--- src/rtl/beam_energy_dir_pkg.sv ---
// Shared types and width rules for the beam energy / direction-of-arrival block.
package beam_energy_dir_pkg;

  typedef enum logic [1:0] {
    ACCUM = 2'd0,
    SCAN  = 2'd1,
    DONE  = 2'd2
  } scan_state_e;

  localparam int DEF_SAMPLE_W = 16;
  localparam int DEF_ACC_W    = 24;

  // An ACC_W accumulator plus a (sample_w+1)-bit magnitude never overflows this width.
  function automatic int sum_w(input int acc_w, input int sample_w);
    return ((acc_w > sample_w + 1) ? acc_w : sample_w + 1) + 1;
  endfunction

endpackage

--- src/rtl/beam_energy_dir_if.sv ---
// PCM sample bus from the beamformer and the direction result it produces.
interface beam_energy_dir_if #(
  parameter int NUM_BEAMS = 3,
  parameter int SAMPLE_W  = beam_energy_dir_pkg::DEF_SAMPLE_W,
  parameter int ACC_W     = beam_energy_dir_pkg::DEF_ACC_W,
  parameter int IDX_W     = 2
);
  logic                          en_pcm;
  logic [NUM_BEAMS*SAMPLE_W-1:0] beam_in;
  logic                          dir_valid;
  logic [IDX_W-1:0]              dir_idx;
  logic [ACC_W-1:0]              dir_energy;
  logic                          overrun;

  modport master (output en_pcm, beam_in, input dir_valid, dir_idx, dir_energy, overrun);
  modport slave  (input en_pcm, beam_in, output dir_valid, dir_idx, dir_energy, overrun);
endinterface

--- src/rtl/abs_sat_acc.sv ---
// One beam lane: |x|, saturating accumulate, clear at frame end and shadow capture.
module abs_sat_acc
  import beam_energy_dir_pkg::*;
#(
  parameter int SAMPLE_W = DEF_SAMPLE_W,
  parameter int ACC_W    = DEF_ACC_W
) (
  input  logic                clk,
  input  logic                reset,
  input  logic                sample_en,
  input  logic                frame_end,
  input  logic                capture,
  input  logic [SAMPLE_W-1:0] sample,
  output logic [ACC_W-1:0]    shadow
);
  localparam int SUM_W = sum_w(ACC_W, SAMPLE_W);
  localparam logic [SUM_W-1:0] ACC_MAX = {{(SUM_W-ACC_W){1'b0}}, {ACC_W{1'b1}}};

  logic [SAMPLE_W:0]  ext;
  logic [SAMPLE_W:0]  mag;
  logic [SUM_W-1:0]   sum;
  logic [ACC_W-1:0]   sat_sum;
  logic [ACC_W-1:0]   acc_q, acc_d;
  logic [ACC_W-1:0]   shadow_q, shadow_d;

  // NOTE: every signal assigned here gets a value on all paths first, so no latch is inferred.
  always_comb begin
    ext      = {sample[SAMPLE_W-1], sample};
    // One extra bit keeps |-2^(SAMPLE_W-1)| from wrapping back to negative.
    mag      = ext[SAMPLE_W] ? (~ext + 1'b1) : ext;
    sum      = SUM_W'(acc_q) + SUM_W'(mag);
    sat_sum  = (sum > ACC_MAX) ? {ACC_W{1'b1}} : sum[ACC_W-1:0];
    acc_d    = acc_q;
    shadow_d = shadow_q;
    if (sample_en) begin
      acc_d = frame_end ? '0 : sat_sum;
    end
    if (capture) begin
      shadow_d = sat_sum;
    end
  end

  // NOTE: state updates use non-blocking assignments so all lanes sample the same old values.
  always_ff @(posedge clk or posedge reset) begin
    if (reset) begin
      acc_q    <= '0;
      shadow_q <= '0;
    end else begin
      acc_q    <= acc_d;
      shadow_q <= shadow_d;
    end
  end

  assign shadow = shadow_q;

endmodule

--- src/rtl/beam_energy_dir.sv ---
// Per-frame beam energy accumulation followed by a sequential argmax scan that
// reports the loudest beam and its energy with a one-cycle valid pulse.
module beam_energy_dir
  import beam_energy_dir_pkg::*;
#(
  parameter int NUM_BEAMS = 3,
  parameter int SAMPLE_W  = DEF_SAMPLE_W,
  parameter int FRAME_LEN = 32,
  parameter int ACC_W     = DEF_ACC_W,
  parameter int IDX_W     = 2
) (
  input logic              clk,
  input logic              reset,
  beam_energy_dir_if.slave bus
);
  localparam int CNT_W = (FRAME_LEN > 1) ? $clog2(FRAME_LEN) : 1;
  localparam logic [CNT_W-1:0] CNT_LAST = CNT_W'(FRAME_LEN - 1);
  localparam logic [IDX_W-1:0] SI_LAST  = IDX_W'(NUM_BEAMS - 1);

  scan_state_e      state_q, state_d;
  logic [CNT_W-1:0] cnt_q, cnt_d;
  logic [IDX_W-1:0] si_q, si_d;
  logic [IDX_W-1:0] best_i_q, best_i_d;
  logic [IDX_W-1:0] dir_idx_q, dir_idx_d;
  logic [ACC_W-1:0] best_e_q, best_e_d;
  logic [ACC_W-1:0] dir_energy_q, dir_energy_d;
  logic [ACC_W-1:0] cur_e;
  logic             dir_valid_q, dir_valid_d;
  logic             overrun_q, overrun_d;
  logic             frame_end;
  logic             capture;
  logic [ACC_W-1:0] shadow [NUM_BEAMS];

  assign frame_end = bus.en_pcm && (cnt_q == CNT_LAST);
  // A frame ending mid-scan must not disturb the shadows being scanned.
  assign capture   = frame_end && (state_q == ACCUM);

  for (genvar b = 0; b < NUM_BEAMS; b++) begin : g_beam
    abs_sat_acc #(
      .SAMPLE_W(SAMPLE_W),
      .ACC_W   (ACC_W)
    ) u_acc (
      .clk      (clk),
      .reset    (reset),
      .sample_en(bus.en_pcm),
      .frame_end(frame_end),
      .capture  (capture),
      .sample   (bus.beam_in[b*SAMPLE_W +: SAMPLE_W]),
      .shadow   (shadow[b])
    );
  end

  always_comb begin
    cur_e = '0;
    for (int b = 0; b < NUM_BEAMS; b++) begin
      if (si_q == IDX_W'(b)) cur_e = shadow[b];
    end

    cnt_d = cnt_q;
    if (bus.en_pcm) begin
      cnt_d = (cnt_q == CNT_LAST) ? '0 : cnt_q + 1'b1;
    end

    state_d      = state_q;
    si_d         = si_q;
    best_i_d     = best_i_q;
    best_e_d     = best_e_q;
    dir_valid_d  = 1'b0;
    dir_idx_d    = dir_idx_q;
    dir_energy_d = dir_energy_q;
    overrun_d    = overrun_q;

    if (frame_end && (state_q != ACCUM)) begin
      overrun_d = 1'b1;
    end

    case (state_q)
      ACCUM: begin
        if (frame_end) begin
          state_d  = SCAN;
          si_d     = '0;
          best_i_d = '0;
          best_e_d = '0;
        end
      end
      SCAN: begin
        // Strict compare: on a tie the earlier (lower) index is kept.
        if (cur_e > best_e_q) begin
          best_e_d = cur_e;
          best_i_d = si_q;
        end
        if (si_q == SI_LAST) begin
          state_d = DONE;
        end else begin
          si_d = si_q + 1'b1;
        end
      end
      DONE: begin
        dir_valid_d  = 1'b1;
        dir_idx_d    = best_i_q;
        dir_energy_d = best_e_q;
        state_d      = ACCUM;
      end
      default: state_d = ACCUM;
    endcase
  end

  always_ff @(posedge clk or posedge reset) begin
    if (reset) begin
      state_q      <= ACCUM;
      cnt_q        <= '0;
      si_q         <= '0;
      best_i_q     <= '0;
      best_e_q     <= '0;
      dir_valid_q  <= 1'b0;
      dir_idx_q    <= '0;
      dir_energy_q <= '0;
      overrun_q    <= 1'b0;
    end else begin
      state_q      <= state_d;
      cnt_q        <= cnt_d;
      si_q         <= si_d;
      best_i_q     <= best_i_d;
      best_e_q     <= best_e_d;
      dir_valid_q  <= dir_valid_d;
      dir_idx_q    <= dir_idx_d;
      dir_energy_q <= dir_energy_d;
      overrun_q    <= overrun_d;
    end
  end

  assign bus.dir_valid  = dir_valid_q;
  assign bus.dir_idx    = dir_idx_q;
  assign bus.dir_energy = dir_energy_q;
  assign bus.overrun    = overrun_q;

endmodule

--- src/flat_wrapper.sv ---
// flat-port wrapper written by rule: the top's interface ports become plain ports
module beam_energy_dir_flat import beam_energy_dir_pkg::*;
#(
  parameter int NUM_BEAMS = 3,
  parameter int SAMPLE_W  = DEF_SAMPLE_W,
  parameter int FRAME_LEN = 32,
  parameter int ACC_W     = DEF_ACC_W,
  parameter int IDX_W     = 2
)
  (clk, reset, bus_en_pcm, bus_beam_in, bus_dir_valid, bus_dir_idx, bus_dir_energy, bus_overrun);
  beam_energy_dir_if #(.NUM_BEAMS(NUM_BEAMS), .SAMPLE_W(SAMPLE_W), .ACC_W(ACC_W), .IDX_W(IDX_W)) bus_i ();
  input logic clk;
  input logic reset;
  input wire logic [$bits(bus_i.en_pcm)-1:0] bus_en_pcm;
  input wire logic [$bits(bus_i.beam_in)-1:0] bus_beam_in;
  output wire logic [$bits(bus_i.dir_valid)-1:0] bus_dir_valid;
  output wire logic [$bits(bus_i.dir_idx)-1:0] bus_dir_idx;
  output wire logic [$bits(bus_i.dir_energy)-1:0] bus_dir_energy;
  output wire logic [$bits(bus_i.overrun)-1:0] bus_overrun;
  assign bus_i.en_pcm = bus_en_pcm;
  assign bus_i.beam_in = bus_beam_in;
  assign bus_dir_valid = bus_i.dir_valid;
  assign bus_dir_idx = bus_i.dir_idx;
  assign bus_dir_energy = bus_i.dir_energy;
  assign bus_overrun = bus_i.overrun;
  beam_energy_dir #(.NUM_BEAMS(NUM_BEAMS), .SAMPLE_W(SAMPLE_W), .FRAME_LEN(FRAME_LEN), .ACC_W(ACC_W), .IDX_W(IDX_W)) u_core (.clk(clk), .reset(reset), .bus(bus_i));
endmodule
--- config.mk ---
export PLATFORM = asap7
export DESIGN_NAME = beam_energy_dir_flat
export DESIGN_NICKNAME = d
export VERILOG_FILES = /design/src/rtl/beam_energy_dir_pkg.sv /design/src/rtl/beam_energy_dir_if.sv /design/src/rtl/abs_sat_acc.sv /design/src/rtl/beam_energy_dir.sv /design/src/flat_wrapper.sv
export SDC_FILE = /design/constraint.sdc
export NUM_CORES = 1
export LEC_CHECK = 0
export ABC_AREA = 1
export BUFFER_PORTS_ARGS = -buffer_cell BUFx2_ASAP7_75t_R
export CAP_MARGIN = 20
export CORE_ASPECT_RATIO = 0.5
export CORE_MARGIN = 1
export CORE_UTILIZATION = 53
export CORNER = WC
export DETAILED_ROUTE_END_ITERATION = 7
export PLACE_DENSITY = 0.82
export SLEW_MARGIN = 20
export SYNTH_ARGS = -nofsm -noshare
export SYNTH_HDL_FRONTEND = slang
export SYNTH_SLANG_ARGS = --single-unit
export TNS_END_PERCENT = 1
--- constraint.sdc ---
# times in ps, capacitances in fF
create_clock -name clk -period 1230 [get_ports clk]
set_clock_uncertainty 15 [all_clocks]
set_input_delay 246 -clock clk [delete_from_list [all_inputs] [get_ports clk]]
set_output_delay 246 -clock clk [all_outputs]
set_load 2 [all_outputs]
==> flow_summary_export.csv, run 1 <==
group,metric,value,unit
sta,hold_violations,0,
logic_synthesis,netlist_instances,2130,
route,drtIter0Drc,371,
route,via_count,18100,
logic_synthesis,synth_area,261,um^2
route,viasPerCell,7.17,
route,drc,0,
place,dp_cells,2499,
route,wl_m3,2520,um
sta,finalSetupViolCount,0,
power_and_ir_drop,p_sw_share,47.1,%
floorplanning,start_util,54.1,%
route,first_pass_iters,4,
layout,nNetsFinal,2429,
floorplanning,core_area,483,um^2
global_route,grt_pass1_vias,16500,
layout,final_common_cell,"INVx1",
clock_tree,cts_buffer_depth,3,
worst_setup_path,crit_end,"u_core.g_beam[2].u_acc.acc_q[4]$_DFFE_PP0P_",
clock_tree,clk_pin_slew_worst_paths,22,ps
run,cap_violations,0,
worst_setup_path,worstSetupPathType,"in -> reg",
global_route,grt_pass1_wl,8170,um
worst_setup_path,worstPathRequired,1287,ps
power_and_ir_drop,peakVddDrop,1.52,mV
sta,worst_pin_slew,278,ps
global_route,grt_usage,10.3,%
power_and_ir_drop,p_seq_share,25.8,%
power_and_ir_drop,power_density,3630,mW/mm^2
floorplanning,dieHeight,17.7,um
sta,slew_violations,0,
clock_tree,numClockSinks,207,
place,finalWeightedCongestion,0.596,
route,ant_nets,0,
worst_setup_path,cp-start-kind,"input port",
hold_path,hp-class,"reg -> reg",
logic_synthesis,yosysTopAreaCellShare,30.0,%
sta,timing.setup.tns,0,ps
place,port_buffers,78,
power_and_ir_drop,internal_power,0.000540,W
clock_tree,cts_setup_buffers,0,
logic_synthesis,netlist_top_cells_area,"DFFASRHQNx1, OAI21x1, AOI21x1, NOR2x1, NAND2x1",
clock_tree,htreeDepth,1,
clock_tree,clock_latency,115,ps
worst_setup_path,r2r-end,"u_core.best_e_q[3]$_DFFE_PP0P_",
worst_setup_path,r2r_start,"u_core.si_q[0]$_DFFE_PP0P_",
sta,period_minus_slack,959,ps
layout,drive_above_1_share,15.0,%
sta,timing.fmax,1040,MHz
logic_synthesis,yosysSeqAreaShare,30.0,%
worst_setup_path,crit_path_end_kind,"register",
clock_tree,root_buffer,"BUFx8",
layout,area_delta_synth_final,7.96,%
logic_synthesis,yosysUniqueCellTypes,35,
logic_synthesis,yosysTopAreaCell,"DFFASRHQNx1",
power_and_ir_drop,cellLeakagePower,2590,nW
power_and_ir_drop,p_sw,0.000483,W
layout,layout_common_cells,"INVx1, NOR2x1, NAND2x1",
floorplanning,pin_count,79,
clock_tree,holdBufCountCts,0,
global_route,grt_max_degree,96,
logic_synthesis,yosysWarningCount,1,
power_and_ir_drop,combPwrFrac,63.2,%
route,drt-m2-wl,1930,um
route,wl_m4,522,um
worst_setup_path,reg2reg_slack,312,ps
clock_tree,cts_buffers,13,
floorplanning,die_width,33.4,um
route,wire_per_inst,2.00,um
route,drt-total-wl,5050,um
sta,rsz0062_at_grt,"no",
global_route,gr-total-overflow,0,
sta,maxSlewHeadroom,13.2,%
clock_tree,cts_resized,0,
worst_setup_path,startpoint,"bus_beam_in[47]",
floorplanning,rows,57,
worst_setup_path,critPathMaxFanout,17,
layout,antenna-diode-count,0,
power_and_ir_drop,pwr-share-clk,11.0,%
place,dpl.hpwl,4020,um
layout,stdcell_count,2522,
sta,fin_crit_sh,78.0,%
worst_setup_path,crit_arrival,1017,ps
worst_setup_path,reg2reg_depth,16,
clock_tree,cts_tree,"built",
logic_synthesis,synth_seq_cells,207,
logic_synthesis,syn_avg_cell_area,0.123,um^2
status,outcome,"completed",
floorplanning,die_area,591,um^2
## Yosys cell counts
cell type	number
INVx1	346
NOR2x1	290
NAND2x1	283
OAI21x1	247
AOI21x1	230
DFFASRHQNx1	207
XOR2x2	70
AND2x2	68
BUFx2	68
NAND3x1	68
AO21x1	61
OR2x2	29
AND3x1	23
NOR3x1	21
AOI22x1	20
OA21x2	20
NOR2x2	15
MAJx2	11
XNOR2x2	10
BUFx3	9
OR3x1	6
NAND2x2	4
AND4x1	3
BUFx6f	3
FAx1	3
OAI22x1	3
AO32x1	2
AOI211x1	2
AOI221x1	2
AO22x1	1
BUFx5	1
INVx2	1
NOR3x2	1
OA22x2	1
TIEHIx1	1
## power groups by stage
stage,Clock [W],Sequential [W],Combinational [W]
floorplan,0,0.000259,0.000578
CTS,0.000113,0.000264,0.000646
global route,0.000118,0.000268,0.000680
global placement,0,0.000266,0.000635
detailed placement,0,0.000266,0.000644
finish,0.000113,0.000264,0.000648
## state kept, by name, indices dropped and copies added (netlist names)
name and flops:
u_core.bus.dir_idx 2, u_core.bus.overrun 1, u_core.best_i_q 2, u_core.bus.dir_energy 24
u_core.bus.dir_valid 1, u_core.cnt_q 5, u_core.g_beam.u_acc.acc_q 72, u_core.best_e_q 24
u_core.si_q 2, u_core.state_q 2, u_core.g_beam.u_acc.shadow 72
## stage by stage
| step | hold WS [ps] | setup slack, ps | total power, W | instance area [um^2] | utilization, % |
|---|---|---|---|---|---|
| after global placement | 68.5 | 178 | 0.000901 | 276 | 57.2 |
| after CTS | 69.8 | 277 | 0.00102 | 281 | 58.2 |
| after detailed placement | 70.0 | 160 | 0.000911 | 276 | 57.2 |
| after floorplan | 63.5 | 335 | 0.000837 | 270 | - |
| after global routing | 73.8 | 228 | 0.00107 | 282 | 58.4 |
| final | 70.8 | 271 | 0.00103 | 282 | 58.4 |
## per-layer routing
metal	GRT usage [%]	vias to the layer above	part of all wire, %
M1	-	7000	-
M4	1.27	98	10
M6	0	0	0
M3	21.0	1031	50
M7	0	-	0
M5	1.03	0	1.6
M2	26.7	9953	38
## kinds of logic after synthesis
logic type,Yosys count,share of synthesized area (%)
simple gates,811,30.2
fa+ha+maj,14,0.787
other cells,1,0.0167
buf+inv,428,8.22
xor+xnor,80,4.91
compound gates,589,25.9
flops,207,30.0
## worst max-delay path, stage by stage
cell	delay [ps]
BUFx2	62
INVx1	80
BUFx2	75
NOR2x1	43
NOR3x1	59
NAND3x1	50
AOI21x1	33
NOR2x1	47
NAND2x2	34
OAI21x1	29
AOI21x1	33
AOI211x1	31
BUFx2	96
NOR2x1	56
OAI21x1	26
## worst min-delay path by stage
| stage | startpoint | end | slack [ps] | cells past startpoint |
|---|---|---|---|---|
| floorplan | u_core.g_beam[1].u_acc.shadow[16]$_DFFE_PP0P_ | u_core.g_beam[1].u_acc.shadow[16]$_DFFE_PP0P_ | 64 | 1 |
| finish | u_core.g_beam[1].u_acc.shadow[23]$_DFFE_PP0P_ | u_core.g_beam[1].u_acc.shadow[23]$_DFFE_PP0P_ | 71 | 1 |
| CTS | u_core.g_beam[1].u_acc.shadow[23]$_DFFE_PP0P_ | u_core.g_beam[1].u_acc.shadow[23]$_DFFE_PP0P_ | 70 | 1 |
| global placement | u_core.g_beam[1].u_acc.shadow[23]$_DFFE_PP0P_ | u_core.g_beam[1].u_acc.shadow[23]$_DFFE_PP0P_ | 69 | 1 |
| detailed placement | u_core.g_beam[1].u_acc.shadow[23]$_DFFE_PP0P_ | u_core.g_beam[1].u_acc.shadow[23]$_DFFE_PP0P_ | 70 | 1 |
| global route | u_core.g_beam[1].u_acc.shadow[23]$_DFFE_PP0P_ | u_core.g_beam[1].u_acc.shadow[23]$_DFFE_PP0P_ | 74 | 1 |
## area by class of cell
| cell class | instances | area (um^2) |
|---|---|---|
| clock inverters | 2 | 0.160 |
| inverters | 347 | 15.4 |
| repair buffers | 105 | 9.11 |
| well taps | 143 | 4.17 |
| multi-input cells | 1494 | 161 |
| tie cells | 207 | 9.05 |
| flip-flops and latches | 207 | 78.5 |
| clock buffers | 17 | 4.46 |
| fillers | 2463 | 201 |
Power figures use the tool's default switching activity.
==> inputs of run 2 (changes only) <==
--- a/config.mk
+++ b/config.mk
@@ -13,7 +13,7 @@
 export CORE_UTILIZATION = 53
 export CORNER = WC
 export DETAILED_ROUTE_END_ITERATION = 7
-export PLACE_DENSITY = 0.82
+export PLACE_DENSITY = 0.79
 export SLEW_MARGIN = 20
 export SYNTH_ARGS = -nofsm -noshare
 export SYNTH_HDL_FRONTEND = slang
==> constraint.sdc (replaced) <==
# times in ps, capacitances in fF
create_clock -name clk -period 950 [get_ports clk]
set_clock_uncertainty 15 [all_clocks]
set_input_delay 190 -clock clk [delete_from_list [all_inputs] [get_ports clk]]
set_output_delay 190 -clock clk [all_outputs]
set_load 2 [all_outputs]
==> flow_summary_export.csv, run 2 (synthesis gave the netlist of run 1 again) <==
group,metric,value,unit
status,outcome,"completed",
global_route,grt_max_degree,85,
sta,period_minus_slack,831,ps
worst_setup_path,r2r_start,"u_core.si_q[1]$_DFFE_PP0P_",
clock_tree,htreeDepth,1,
layout,final_common_cell,"INVx1",
clock_tree,clk_pin_slew_worst_paths,26,ps
global_route,grt_pass1_wl,8280,um
worst_setup_path,reg2reg_depth,17,
power_and_ir_drop,peakVddDrop,1.84,mV
worst_setup_path,crit_end,"u_core.g_beam[0].u_acc.acc_q[15]$_DFFE_PP0P_",
route,via_count,18200,
sta,hold_violations,0,
worst_setup_path,worstPathRequired,1005,ps
clock_tree,cts_buffer_depth,3,
layout,area_delta_synth_final,8.19,%
clock_tree,numClockSinks,207,
worst_setup_path,crit_arrival,886,ps
worst_setup_path,crit_path_end_kind,"register",
clock_tree,cts_tree,"built",
power_and_ir_drop,power_density,4720,mW/mm^2
floorplanning,pin_count,79,
sta,worst_pin_slew,248,ps
clock_tree,root_buffer,"BUFx8",
clock_tree,cts_buffers,13,
layout,nNetsFinal,2436,
floorplanning,core_area,483,um^2
worst_setup_path,worstSetupPathType,"in -> reg",
route,viasPerCell,7.20,
place,dpl.hpwl,4040,um
sta,maxSlewHeadroom,22.3,%
global_route,grt_usage,10.5,%
layout,antenna-diode-count,0,
clock_tree,cts_setup_buffers,0,
global_route,gr-total-overflow,0,
worst_setup_path,startpoint,"bus_beam_in[0]",
sta,timing.fmax,1200,MHz
route,first_pass_iters,4,
worst_setup_path,cp-start-kind,"input port",
place,finalWeightedCongestion,0.581,
route,drtIter0Drc,328,
sta,finalSetupViolCount,0,
floorplanning,rows,57,
hold_path,hp-class,"reg -> reg",
place,port_buffers,78,
route,drc,0,
route,ant_nets,0,
sta,slew_violations,0,
clock_tree,clock_latency,114,ps
sta,rsz0062_at_grt,"no",
power_and_ir_drop,fin_total_pwr,0.00133,W
route,drt-total-wl,5100,um
floorplanning,start_util,54.1,%
worst_setup_path,reg2reg_slack,150,ps
sta,fin_crit_sh,87.4,%
floorplanning,die_width,33.4,um
worst_setup_path,r2r-end,"u_core.best_e_q[13]$_DFFE_PP0P_",
sta,timing.setup.tns,0,ps
global_route,grt_pass1_vias,16500,
floorplanning,die_area,591,um^2
power_and_ir_drop,cellLeakagePower,2610,nW
layout,layout_common_cells,"INVx1, NOR2x1, NAND2x1",
route,wire_per_inst,2.02,um
run,cap_violations,0,
layout,drive_above_1_share,15.3,%
floorplanning,dieHeight,17.7,um
clock_tree,cts_resized,0,
clock_tree,holdBufCountCts,0,
worst_setup_path,critPathMaxFanout,14,
run 2: worst min-delay path by stage:
stage / slack [ps] / depth (start not counted) / start / to
after CTS: 70 / 1 / u_core.g_beam[1].u_acc.shadow[23]$_DFFE_PP0P_ / u_core.g_beam[1].u_acc.shadow[23]$_DFFE_PP0P_
final: 70 / 1 / u_core.g_beam[1].u_acc.shadow[23]$_DFFE_PP0P_ / u_core.g_beam[1].u_acc.shadow[23]$_DFFE_PP0P_
after global placement: 69 / 1 / u_core.g_beam[1].u_acc.shadow[23]$_DFFE_PP0P_ / u_core.g_beam[1].u_acc.shadow[23]$_DFFE_PP0P_
after detailed placement: 69 / 1 / u_core.g_beam[1].u_acc.shadow[23]$_DFFE_PP0P_ / u_core.g_beam[1].u_acc.shadow[23]$_DFFE_PP0P_
after global routing: 73 / 1 / u_core.g_beam[1].u_acc.shadow[23]$_DFFE_PP0P_ / u_core.g_beam[1].u_acc.shadow[23]$_DFFE_PP0P_
after floorplan: 64 / 1 / u_core.g_beam[1].u_acc.shadow[16]$_DFFE_PP0P_ / u_core.g_beam[1].u_acc.shadow[16]$_DFFE_PP0P_
run 2: layout make-up:
| cell class | count | area (um^2) |
|---|---|---|
| clock buffer | 18 | 4.56 |
| clock inverter | 2 | 0.394 |
| fill | 2509 | 200 |
| inverter | 347 | 15.4 |
| multi-input combinational | 1494 | 161 |
| sequential | 207 | 78.5 |
| tap | 143 | 4.17 |
| tie | 207 | 9.05 |
| timing repair buffer | 112 | 9.39 |
run 2: routing by layer:
metal | routed length [um] | track usage, % | vias up
M1 | - | - | 7014
M2 | 2010 | 27.8 | 10100
M3 | 2450 | 20.6 | 1008
M4 | 567 | 1.64 | 88
M5 | 79 | 1.05 | 0
M6 | 0 | 0 | 0
M7 | 0 | 0 | -
run 2: critical path, cell delays in order:
cell and delay [ps]:
BUFx2 41, NOR2x2 43, AOI21x1 74, NOR2x2 57, NAND2x1 29, XOR2x2 53, XOR2x2 66, NAND2x2 29
NOR3x2 25, OAI21x1 30, AOI211x1 32, BUFx2 116, NOR2x1 66, OAI21x1 26
run 2: metrics by stage:
stage	worst slack (ps)	area [um^2]	hold slack (ps)	instances	util, %
2_1_floorplan	111	270	63.5	2336	-
3_3_place_gp	23.4	277	68.7	2506	57.3
3_5_place_dp	8.51	277	69.1	2506	57.3
4_1_cts	110	282	69.9	2526	58.3
5_1_grt	85.7	283	73.2	2530	58.6
6_report	119	283	69.8	2530	58.6
run 2: power breakdown:
part	total, W	internal [W]	switching [W]
sequential	0.000343	0.000287	0.0000553
combinational	0.000843	0.000336	0.000504
clock	0.000149	0.0000790	0.0000697
==> inputs of run 3 (changes only) <==
==> constraint.sdc (replaced) <==
# times in ps, capacitances in fF
create_clock -name clk -period 950 [get_ports clk]
set_clock_uncertainty 15 [all_clocks]
set_input_delay 142.5 -clock clk [delete_from_list [all_inputs] [get_ports clk]]
set_output_delay 142.5 -clock clk [all_outputs]
set_load 2 [all_outputs]
==> flow_summary_export.csv, run 3 (synthesis gave the netlist of run 1 again) <==
group,metric,value,unit
clock_tree,numClockSinks,207,
worst_setup_path,max_stage_delay,103,ps
floorplanning,pin_count,79,
run,cap_violations,0,
layout,area_delta_synth_final,7.76,%
worst_setup_path,crit_path_end_kind,"register",
clock_tree,cts_buffer_depth,3,
place,port_buffers,78,
sta,timing.setup.tns,0,ps
sta,period_minus_slack,808,ps
worst_setup_path,worstPathRequired,1013,ps
layout,drive_above_1_share,15.2,%
floorplanning,rows,57,
worst_setup_path,crit_arrival,871,ps
layout,utilization,58.3,%
route,viasPerCell,7.19,
worst_setup_path,worstPathCellList,"INVx1 > NOR2x1 > BUFx4f > BUFx2 > AOI22x1 > OAI21x1 > XOR2x2 > NAND2x1 > AO21x1 > NOR2x1 > NAND2x1 > NOR2x1 > AOI21x1 > OAI21x1 > INVx2 > OAI21x1 > NAND2x1",
sta,timing.fmax,1240,MHz
worst_setup_path,critPathSlowestCell,"DFFASRHQNx1",
power_and_ir_drop,peakVddDrop,1.64,mV
global_route,grt_usage,10.4,%
route,ant_nets,0,
global_route,grt_pass1_vias,16400,
power_and_ir_drop,p_sw_share,47.2,%
clock_tree,cts_tree,"built",
sta,worst_pin_slew,280,ps
global_route,grt_max_degree,81,
layout,design_area,282,um^2
power_and_ir_drop,p_sw,0.000626,W
place,dpl.hpwl,3990,um
worst_setup_path,cp-start-kind,"register",
global_route,gr-total-overflow,0,
clock_tree,holdBufCountCts,0,
clock_tree,cts_setup_buffers,0,
layout,antenna-diode-count,0,
route,via_count,18200,
clock_tree,htreeDepth,1,
route,drt-total-wl,5060,um
power_and_ir_drop,combPwrFrac,63.2,%
route,drc,0,
route,wire_per_inst,2.00,um
sta,rsz0062_at_grt,"no",
sta,maxSlewHeadroom,12.5,%
sta,fin_crit_sh,85.0,%
route,drtIter0Drc,332,
place,finalWeightedCongestion,0.577,
power_and_ir_drop,internal_power,0.000697,W
status,outcome,"completed",
route,wl_m4,563,um
power_and_ir_drop,cellLeakagePower,2570,nW
hold_path,hp-class,"in -> async",
route,first_pass_iters,3,
layout,nNetsFinal,2433,
route,drt-m2-wl,1950,um
layout,final_common_cell,"INVx1",
floorplanning,die_area,591,um^2
clock_tree,clock_latency,116,ps
power_and_ir_drop,pwr-share-clk,11.0,%
place,place_area,277,um^2
clock_tree,clk_pin_slew_worst_paths,24,ps
clock_tree,root_buffer,"BUFx8",
floorplanning,die_width,33.4,um
floorplanning,core_area,483,um^2
sta,finalSetupViolCount,0,
worst_setup_path,worstSetupPathType,"reg -> reg",
power_and_ir_drop,power_density,4710,mW/mm^2
worst_setup_path,critPathMaxFanout,26,
layout,layout_common_cells,"INVx1, NOR2x1, NAND2x1",
power_and_ir_drop,p_seq_share,25.8,%
floorplanning,dieHeight,17.7,um
sta,slew_violations,0,
global_route,grt_pass1_wl,8210,um
route,wl_m3,2480,um
sta,hold_violations,0,
clock_tree,cts_buffers,13,
floorplanning,start_util,54.1,%
clock_tree,cts_resized,0,
layout,nFillCells,2478,
-- run 3: layer usage --
metal  global-route usage (%)  share of wire [%]
M5                      0.926                1.4
M7                          0                  0
M2                       26.8                 38
M3                       20.9                 49
M4                       1.95                 11
M6                          0                  0
-- run 3: path summary, 6_finish.rpt --
check	from	end	slack (ps)	depth (start not counted)
max in group asynchronous	reset	u_core.g_beam[1].u_acc.shadow[17]$_DFFE_PP0P_	635	3
min reg2reg	u_core.g_beam[1].u_acc.shadow[16]$_DFFE_PP0P_	u_core.g_beam[1].u_acc.shadow[16]$_DFFE_PP0P_	73	1
max reg2reg	u_core.si_q[1]$_DFFE_PP0P_	u_core.best_e_q[19]$_DFFE_PP0P_	142	17
min	reset	u_core.g_beam[0].u_acc.shadow[14]$_DFFE_PP0P_	46	2
max	u_core.si_q[1]$_DFFE_PP0P_	u_core.best_e_q[19]$_DFFE_PP0P_	142	17
min in group clk	u_core.g_beam[1].u_acc.shadow[16]$_DFFE_PP0P_	u_core.g_beam[1].u_acc.shadow[16]$_DFFE_PP0P_	73	1
-- run 3: cell type report --
type	instances	area, um^2	share of cell area (%)
clock buffer	17	4.36	1.55
clock inverter	3	0.262	0.0932
inverter	347	15.4	5.46
multi-input combinational	1494	161	57.3
sequential	207	78.5	27.9
tap	143	4.17	1.48
tie	207	9.05	3.22
timing repair buffer	109	8.59	3.05
-- run 3: metrics by stage --
| stage | hold WS, ps | instances | worst slack, ps | total power (W) |
|---|---|---|---|---|
| floorplan | 63.5 | 2336 | 158 | 0.00108 |
| global placement | 71.1 | 2505 | 91.7 | 0.00117 |
| detailed placement | 71.5 | 2507 | 77.0 | 0.00118 |
| CTS | 62.1 | 2527 | 146 | 0.00133 |
| global route | 54.2 | 2527 | 114 | 0.00138 |
| finish | 46.3 | 2527 | 142 | 0.00133 |
-- run 3: power by group through the flow --
stage	Sequential (W)	Clock, W	Combinational, W
after global placement	0.000344	0	0.000826
final	0.000341	0.000146	0.000838
after CTS	0.000341	0.000147	0.000838
after detailed placement	0.000344	0	0.000836
after floorplan	0.000335	0	0.000748
after global routing	0.000346	0.000153	0.000880
-- run 3: critical path: cells and delay by family, from the launching register on --
| kind | cells | cell delay (ps) |
|---|---|---|
| AND/OR/NAND/NOR | 6 | 155 |
| AO/OA/AOI/OAI | 6 | 191 |
| flip-flops | 1 | 103 |
| buffers and inverters | 4 | 244 |
| XOR/XNOR | 1 | 55 |
